## src/rtl/axil_uart_ctrl.sv

```systemverilog
// AXI-lite master that programs a 16550-style UART after reset and
// then streams bytes into THR, polling LSR.THRE before each byte.
module axil_uart_ctrl #(
  parameter int          ADDR_W    = 30,
  parameter int          REG_SHIFT = 2,
  parameter logic [15:0] DIVISOR   = 16'd27,
  parameter logic [7:0]  LCR_VAL   = 8'h03,
  parameter logic [7:0]  FCR_VAL   = 8'hC7,
  parameter logic [7:0]  IER_VAL   = 8'h00
) (
  input  logic              clk_i,
  input  logic              rst_ni,
  input  logic [7:0]        tx_data_i,
  input  logic              tx_valid_i,
  output logic              tx_ready_o,
  output logic              init_done_o,
  output logic              err_o,
  output logic [ADDR_W-1:0] m_axil_awaddr,
  output logic [2:0]        m_axil_awprot,
  output logic              m_axil_awvalid,
  input  logic              m_axil_awready,
  output logic [31:0]       m_axil_wdata,
  output logic [3:0]        m_axil_wstrb,
  output logic              m_axil_wvalid,
  input  logic              m_axil_wready,
  input  logic [1:0]        m_axil_bresp,
  input  logic              m_axil_bvalid,
  output logic              m_axil_bready,
  output logic [ADDR_W-1:0] m_axil_araddr,
  output logic [2:0]        m_axil_arprot,
  output logic              m_axil_arvalid,
  input  logic              m_axil_arready,
  input  logic [31:0]       m_axil_rdata,
  input  logic [1:0]        m_axil_rresp,
  input  logic              m_axil_rvalid,
  output logic              m_axil_rready
);

  typedef enum logic [2:0] {
    INIT_AW, INIT_B, IDLE, POLL_AR, POLL_R, THR_AW, THR_B
  } state_t;

  localparam logic [ADDR_W-1:0] LSR_ADDR = ADDR_W'(5) << REG_SHIFT;
  localparam logic [ADDR_W-1:0] THR_ADDR = '0;

  state_t            r_state;
  logic [2:0]        r_idx;
  logic [7:0]        r_byte;
  logic              r_tx_ready;
  logic              r_init_done;
  logic              r_err;
  logic [ADDR_W-1:0] r_awaddr;
  logic [ADDR_W-1:0] r_araddr;
  logic [31:0]       r_wdata;
  logic              r_awvalid;
  logic              r_wvalid;
  logic              r_bready;
  logic              r_arvalid;
  logic              r_rready;

  logic [10:0]       w_init;
  logic [ADDR_W-1:0] w_init_addr;
  logic              w_aw_ok;
  logic              w_w_ok;
  logic              w_wr_done;
  logic              w_unused;

  function automatic logic [10:0] f_init(input logic [2:0] i);
    unique case (i)
      3'd0:    return {3'd3, 8'h80 | LCR_VAL};
      3'd1:    return {3'd0, DIVISOR[7:0]};
      3'd2:    return {3'd1, DIVISOR[15:8]};
      3'd3:    return {3'd3, LCR_VAL};
      3'd4:    return {3'd2, FCR_VAL};
      default: return {3'd1, IER_VAL};
    endcase
  endfunction

  assign w_init      = f_init(r_idx);
  assign w_init_addr = ADDR_W'(w_init[10:8]) << REG_SHIFT;
  // each channel is done once its valid is already low or handshakes now
  assign w_aw_ok     = ~r_awvalid | m_axil_awready;
  assign w_w_ok      = ~r_wvalid | m_axil_wready;
  assign w_wr_done   = w_aw_ok & w_w_ok;
  assign w_unused    = ^{m_axil_rdata[31:6], m_axil_rdata[4:0]};

  always_ff @(posedge clk_i or negedge rst_ni) begin
    if (!rst_ni) begin
      r_state     <= INIT_AW;
      r_idx       <= '0;
      r_byte      <= '0;
      r_tx_ready  <= 1'b0;
      r_init_done <= 1'b0;
      r_err       <= 1'b0;
      r_awaddr    <= '0;
      r_araddr    <= '0;
      r_wdata     <= '0;
      r_awvalid   <= 1'b0;
      r_wvalid    <= 1'b0;
      r_bready    <= 1'b0;
      r_arvalid   <= 1'b0;
      r_rready    <= 1'b0;
    end else begin
      unique case (r_state)
        INIT_AW: begin
          if (!r_awvalid && !r_wvalid) begin
            r_awvalid <= 1'b1;
            r_wvalid  <= 1'b1;
            r_awaddr  <= w_init_addr;
            r_wdata   <= {24'h0, w_init[7:0]};
          end else begin
            if (m_axil_awready) r_awvalid <= 1'b0;
            if (m_axil_wready)  r_wvalid  <= 1'b0;
            if (w_wr_done) begin
              r_bready <= 1'b1;
              r_state  <= INIT_B;
            end
          end
        end
        INIT_B: begin
          if (m_axil_bvalid) begin
            r_bready <= 1'b0;
            if (m_axil_bresp != 2'b00) r_err <= 1'b1;
            if (r_idx == 3'd5) begin
              r_init_done <= 1'b1;
              r_tx_ready  <= 1'b1;
              r_state     <= IDLE;
            end else begin
              r_idx   <= r_idx + 3'd1;
              r_state <= INIT_AW;
            end
          end
        end
        IDLE: begin
          if (tx_valid_i && r_tx_ready) begin
            r_tx_ready <= 1'b0;
            r_byte     <= tx_data_i;
            r_arvalid  <= 1'b1;
            r_araddr   <= LSR_ADDR;
            r_state    <= POLL_AR;
          end
        end
        POLL_AR: begin
          if (m_axil_arready) begin
            r_arvalid <= 1'b0;
            r_rready  <= 1'b1;
            r_state   <= POLL_R;
          end
        end
        POLL_R: begin
          if (m_axil_rvalid) begin
            r_rready <= 1'b0;
            if (m_axil_rresp != 2'b00) r_err <= 1'b1;
            if (m_axil_rdata[5]) begin
              r_awvalid <= 1'b1;
              r_wvalid  <= 1'b1;
              r_awaddr  <= THR_ADDR;
              r_wdata   <= {24'h0, r_byte};
              r_state   <= THR_AW;
            end else begin
              r_arvalid <= 1'b1;
              r_state   <= POLL_AR;
            end
          end
        end
        THR_AW: begin
          if (m_axil_awready) r_awvalid <= 1'b0;
          if (m_axil_wready)  r_wvalid  <= 1'b0;
          if (w_wr_done) begin
            r_bready <= 1'b1;
            r_state  <= THR_B;
          end
        end
        THR_B: begin
          if (m_axil_bvalid) begin
            r_bready   <= 1'b0;
            if (m_axil_bresp != 2'b00) r_err <= 1'b1;
            r_tx_ready <= 1'b1;
            r_state    <= IDLE;
          end
        end
        default: r_state <= INIT_AW;
      endcase
    end
  end

  assign tx_ready_o     = r_tx_ready;
  assign init_done_o    = r_init_done;
  assign err_o          = r_err;
  assign m_axil_awaddr  = r_awaddr;
  assign m_axil_awprot  = 3'b000;
  assign m_axil_awvalid = r_awvalid;
  assign m_axil_wdata   = r_wdata;
  assign m_axil_wstrb   = 4'hF;
  assign m_axil_wvalid  = r_wvalid;
  assign m_axil_bready  = r_bready;
  assign m_axil_araddr  = r_araddr;
  assign m_axil_arprot  = 3'b000;
  assign m_axil_arvalid = r_arvalid;
  assign m_axil_rready  = r_rready;

endmodule

```

## config.mk

```make
export PLATFORM = ihp-sg13g2
export DESIGN_NAME = axil_uart_ctrl
export DESIGN_NICKNAME = d
export VERILOG_FILES = /design/src/rtl/axil_uart_ctrl.sv
export SDC_FILE = /design/constraint.sdc
export NUM_CORES = 1
export LEC_CHECK = 0
export ABC_CLOCK_PERIOD_IN_PS = 1900
export BUFFER_PORTS_ARGS = -buffer_cell sg13g2_buf_2
export CORE_MARGIN = 24
export CORE_UTILIZATION = 47
export CTS_CLUSTER_SIZE = 8
export DETAILED_ROUTE_END_ITERATION = 10
export PLACE_DENSITY = 0.94
export SYNTH_ARGS = -nofsm -noshare
export SYNTH_HDL_FRONTEND = slang
export SYNTH_SLANG_ARGS = --single-unit
export TNS_END_PERCENT = 5
```

## constraint.sdc

```tcl
create_clock -name clk_i -period 1.9 [get_ports clk_i]
set_input_delay 0.38 -clock clk_i [delete_from_list [all_inputs] [get_ports clk_i]]
set_output_delay 0.38 -clock clk_i [all_outputs]
set_load 0.05 [all_outputs]
```

==> impl_metrics.yaml, run 1 <==
power:
  static-leakage-power_uw: 0.219
  power-per-cell-area_nw_per_um2: 801
  swShare_pct: 38.4
  internal_power_uw: 2060
  p_comb_share_pct: 43.5
  pwr-share-clk_pct: 10.5
  seqPwrFrac_pct: 46.0
  irDropWorstVdd_uv: 4580
  switching_power_uw: 1290
cts:
  tritoncts: "done"
  numClockSinks: 33
  clkTransAtPathRegs_ns: 0.04
  htreeDepth: 3
  cts-root-buf: "buf_4"
  clk_latency_ns: 0.22
  cts_hold_buf: 0
  cts_setup_buffers: 0
  cts.path.max_buffers: 2
  cts_resized: 0
  numCtsBuffers: 9
critical_path:
  startpoint_type: "flop"
  crit_arrival_ns: 1.45
  cp_slowest_cell: "dfrbpq_1"
  max_stage_delay_ns: 0.22
  crit_family: "buffers and inverters"
  path_cells: "buf_1 -> nor3_2 -> a21oi_1 -> nor2_2 -> buf_1 -> buf_1 -> nor2_1 -> a21oi_1"
  worst_setup_path_end_kind: "flop"
  cp_common_cell: "buf_1"
  required_ns: 1.99
  worstSetupPathType: "flop to flop"
  critPathMaxFanout: 8
  cp_num_buf_inv: 3
global_routing:
  grt-ovfl-total: 0
  antenna_found_initial: 0
  grt_pass1_vias: 1631
  grt_usage_pct: 6.19
  grt_pass1_wl_mm: 12.5
  grt_start_max_net_pins: 9
layout:
  layout_commonest_cell: "tielo"
  layout_common_cells: "tielo (86), buf_2 (40), dfrbpq_1 (33)"
  final_nets: 367
  synthToLayoutAreaGrowth_pct: 12.6
  drive_above_1_share_pct: 17.8
  utilization_pct: 56.7
  nFillCells: 402
  antenna_cells: 0
  stdcell_area_um2: 4190
timing:
  fin_hold_ws_ns: 0.288
  setup_viol_count_final: 0
  hold_violations: 0
  period_share_pct: 71.7
  slew_headroom_pct: 87.7
  slew_viol_final: 0
  fmax_ghz: 0.734
  setup-tns-final_ns: 0
  fin_skew_ns: 0.00300
  rsz0062_at_grt: "false"
  worstMarginPinSlew_ns: 0.309
  period_needed_ns: 1.36
  drv_fanout: 0
worst_hold_path:
  hp-class: "flop to flop"
yosys:
  synth-seq-area-share_pct: 43.5
  synth.avg_cell_area_um2: 14.3
  synth_largest_area_cell: "dfrbpq_1"
  synth-seq-cells: 33
  synth_area_leaders: "dfrbpq_1 (43%), buf_1 (18%), mux2_1 (6.8%)"
  syn_inst: 260
  yosys_most_used_dff: "dfrbpq_1"
  synthDistinctLibCells: 34
  synthesis.area_um2: 3720
  synth-warning-count: 1
  synth_top_cell_area_share_pct: 43.5
drt:
  ant_nets: 0
  wl_mm: 8.70
  drcViolationCount: 0
  drtIter0Drc: 125
  wire_per_inst_um: 27.2
  first_pass_iters: 4
  avgViaCountPerCell: 4.77
  vias: 1526
die:
  num_rows: 22
  die_y_um: 137
  start_util_pct: 50.3
  die_area_um2: 18800
  pin_count: 162
  die_w_um: 137
  core-area_um2: 7380
  nWellTaps: 0
run_status:
  status: "complete, no violations"
place:
  dpl_cell_area_um2: 4020
  hpwl_mm: 7.51
  gp_congestion: 0.578
  io_buffers: 40
job:
  drv_cap: 0
-- cell usage after synthesis (all sizes together), types with 3 or more instances --
master	count
nor2	16
mux2	15
or2	3
nand3	3
nand2b	4
o21ai	12
buf	98
nor2b	5
nor3	6
inv	13
a21oi	21
a21o	3
nand2	11
a22oi	3
and2	3
dfrbpq	33
-- state kept, by name (all words and copies together) (netlist names) --
name	cells
m_axil_wdata	8
r_byte	8
r_idx	3
r_state	3
m_axil_awaddr	2
err_o	1
init_done_o	1
m_axil_araddr	1
m_axil_arvalid	1
m_axil_awvalid	1
m_axil_bready	1
m_axil_rready	1
m_axil_wvalid	1
tx_ready_o	1
-- logic make-up after synthesis --
kind of cell | count (synthesis) | share of synthesized area [%]
simple gates | 56 | 13.6
other cells | 2 | 0.390
buf+inv | 111 | 23.5
compound gates | 41 | 10.9
flops | 33 | 43.5
mux | 15 | 7.37
xor+xnor | 2 | 0.781
-- worst paths after layout --
| check | from | endpoint | slack (ns) | cells after the start |
|---|---|---|---|---|
| max reg2reg | r_state[2] | m_axil_wdata[2] | 0.54 | 8 |
| min | init_done_o | init_done_o | 0.29 | 1 |
| min in group asynchronous | rst_ni | m_axil_bready | 0.42 | 1 |
| max in group asynchronous | rst_ni | m_axil_wdata[7] | 1.19 | 2 |
| max | r_state[2] | m_axil_wdata[2] | 0.54 | 8 |
| min reg2reg | init_done_o | init_done_o | 0.29 | 1 |
-- metrics by stage --
step,setup slack (ns),total power (uW),cells
after floorplan,0.804,2760,348
after global placement,0.554,2940,304
after detailed placement,0.502,3000,304
after CTS,0.552,3360,320
after global routing,0.432,3550,320
final,0.538,3350,320
-- power by group through the flow --
stage	Clock [uW]	Combinational, uW	Sequential, uW
3_3_place_gp	0	1410	1540
2_1_floorplan	0	958	1810
6_report	351	1460	1540
3_5_place_dp	0	1440	1550
5_1_grt	389	1580	1580
4_1_cts	363	1450	1550
-- per-layer routing --
layer / wire [um] / global-route usage (%)
Metal5: 0 / 0
Metal4: 249 / 0.189
Metal3: 3630 / 9.21
Metal2: 4810 / 16.2
-- layout make-up --
cell class	count	area, um2	area share [%]
Clock buffer	9	131	3.12
Clock inverter	7	38.1	0.910
Inverter	13	70.8	1.69
Multi-Input combinational cell	114	1210	29.0
Sequential cell	33	1620	38.6
Tie cell	90	653	15.6
Timing Repair Buffer	54	464	11.1
Note: power is estimated with default switching activity, not from simulation.
==> run 2: changes to the inputs <==
--- a/config.mk
+++ b/config.mk
@@ -5,13 +5,13 @@
 export SDC_FILE = /design/constraint.sdc
 export NUM_CORES = 1
 export LEC_CHECK = 0
-export ABC_CLOCK_PERIOD_IN_PS = 1900
+export ABC_CLOCK_PERIOD_IN_PS = 1290
 export BUFFER_PORTS_ARGS = -buffer_cell sg13g2_buf_2
 export CORE_MARGIN = 24
-export CORE_UTILIZATION = 47
+export CORE_UTILIZATION = 44
 export CTS_CLUSTER_SIZE = 8
 export DETAILED_ROUTE_END_ITERATION = 10
-export PLACE_DENSITY = 0.94
+export PLACE_DENSITY = 0.89
 export SYNTH_ARGS = -nofsm -noshare
 export SYNTH_HDL_FRONTEND = slang
 export SYNTH_SLANG_ARGS = --single-unit
==> constraint.sdc (replaced) <==
create_clock -name clk_i -period 1.29 [get_ports clk_i]
set_input_delay 0.258 -clock clk_i [delete_from_list [all_inputs] [get_ports clk_i]]
set_output_delay 0.258 -clock clk_i [all_outputs]
set_load 0.05 [all_outputs]
==> impl_metrics.yaml, run 2 (synthesis results as in run 1) <==
global_routing:
  grt_usage_pct: 6.08
  grt_pass1_wl_mm: 12.3
  grt-ovfl-total: 0
  antenna_found_initial: 0
  grt_pass1_vias: 1628
  grt_start_max_net_pins: 9
die:
  pin_count: 162
  core-area_um2: 7970
  num_rows: 23
  die_w_um: 140
  start_util_pct: 46.6
  die_area_um2: 19600
  die_y_um: 140
  nWellTaps: 0
timing:
  setup_viol_count_final: 0
  fin_skew_ns: 0.00511
  worst_slack_ns: 0.115
  setup-tns-final_ns: 0
  fmax_ghz: 0.851
  period_needed_ns: 1.18
  drv_fanout: 0
  hold_violations: 0
  period_share_pct: 91.1
  slew_viol_final: 0
  rsz0062_at_grt: "false"
  worstMarginPinSlew_ns: 0.273
  slew_headroom_pct: 89.1
critical_path:
  r2r-end: "r_state[0]"
  cp_slowest_cell: "dfrbpq_1"
  critPathMaxFanout: 8
  worst_setup_path_end_kind: "flop"
  startpoint_type: "flop"
  crit_arrival_ns: 1.28
  max_stage_delay_ns: 0.23
  reg2reg_depth: 6
  r2r_slack_ns: 0.11
  reg2reg_from: "r_state[1]"
  worstSetupPathType: "flop to flop"
  path_cells: "buf_2 -> nor2_1 -> a221oi_1 -> nor2b_1 -> nor3_2 -> mux2_1"
  required_ns: 1.40
cts:
  cts-root-buf: "buf_4"
  numClockSinks: 33
  clkTransAtPathRegs_ns: 0.04
  cts_hold_buf: 0
  numCtsBuffers: 9
  cts_setup_buffers: 0
  tritoncts: "done"
  htreeDepth: 3
  cts.path.max_buffers: 2
  clk_latency_ns: 0.22
worst_hold_path:
  holdCritStartpoint: "tx_data_i[5]"
  hp-class: "primary input to flop"
  whs_path_depth: 2
  hold_end: "r_byte[5]"
place:
  gp_congestion: 0.559
  hpwl_mm: 7.62
  place_ws_ns: 0.102
  io_buffers: 40
  dpl_cell_area_um2: 4040
power:
  static-leakage-power_uw: 0.252
  p_comb_share_pct: 43.4
  swShare_pct: 38.5
  seqPwrFrac_pct: 46.0
  power-per-cell-area_nw_per_um2: 1180
  internal_power_uw: 3050
  irDropWorstVdd_uv: 8040
  switching_power_uw: 1910
  pwr-share-clk_pct: 10.6
drt:
  ant_nets: 0
  avgViaCountPerCell: 4.66
  first_pass_iters: 4
  wl_mm: 8.82
  drtIter0Drc: 85
  drcViolationCount: 0
  vias: 1499
  wire_per_inst_um: 27.4
job:
  drv_cap: 0
layout:
  utilization_pct: 52.8
  final_nets: 369
  layout_common_cells: "tielo (86), buf_2 (44), dfrbpq_1 (32)"
  drive_above_1_share_pct: 19.3
  layout_commonest_cell: "tielo"
  antenna_cells: 0
  nFillCells: 456
  stdcell_area_um2: 4210
  synthToLayoutAreaGrowth_pct: 13.2
run_status:
  status: "complete, no violations"
run 2: cell count changes in the layout (fill, tap and decap cells not counted), sizes merged:
cell,previous run,this run
buf,63,65
run 2: power by group through the flow:
stage                     Combinational [uW]  Sequential, uW  Clock [uW]
after floorplan                         1410            2660           0
after global placement                  2070            2280           0
after detailed placement                2130            2300           0
after CTS                               2140            2290         537
after global routing                    2330            2340         592
final                                   2160            2280         526
run 2: worst max-delay path by stage:
stage / start / to / slack [ns] / cells after the start
after global placement: r_state[2] / r_state[1] / 0.14 / 6
final: r_state[1] / r_state[0] / 0.11 / 6
after global routing: r_state[0] / r_state[2] / 0.04 / 6
after floorplan: m_axil_awvalid / r_state[1] / 0.19 / 5
after CTS: r_state[2] / r_state[0] / 0.10 / 6
after detailed placement: m_axil_rvalid / m_axil_wdata[5] / 0.10 / 7
run 2: layer usage:
layer	up-vias	track usage [%]	routed length, um
Metal1	815	-	-
Metal2	660	15.3	4820
Metal3	24	9.65	3850
Metal4	0	0	147
Metal5	-	0	0
run 2: through the flow:
step / cells / total power [uW] / hold WS (ns)
2_1_floorplan: 348 / 4070 / 0.266
3_3_place_gp: 306 / 4350 / 0.279
3_5_place_dp: 306 / 4440 / 0.294
4_1_cts: 322 / 4960 / 0.217
5_1_grt: 322 / 5260 / 0.196
6_report: 322 / 4970 / 0.225
run 2: final cells by class:
class,instances,area (um2),area share [%]
clock buffer,9,131,3.10
clock inverter,7,38.1,0.905
inverter,13,70.8,1.68
multi-input combinational,114,1210,28.8
sequential,33,1620,38.4
tie,90,653,15.5
timing repair buffer,56,486,11.6
run 2: worst max-delay path: cells and delay by family (launching register included):
| family | cells | cell delay, ns |
|---|---|---|
| simple gates | 3 | 0.31 |
| buf+inv | 1 | 0.15 |
| flops | 1 | 0.23 |
| mux | 1 | 0.20 |
| compound gates | 1 | 0.16 |
run 2: what timing repair did:
item	CTS	global route
gates resized for setup	0	2
setup endpoints to repair	0	4
hold endpoints to repair	0	0
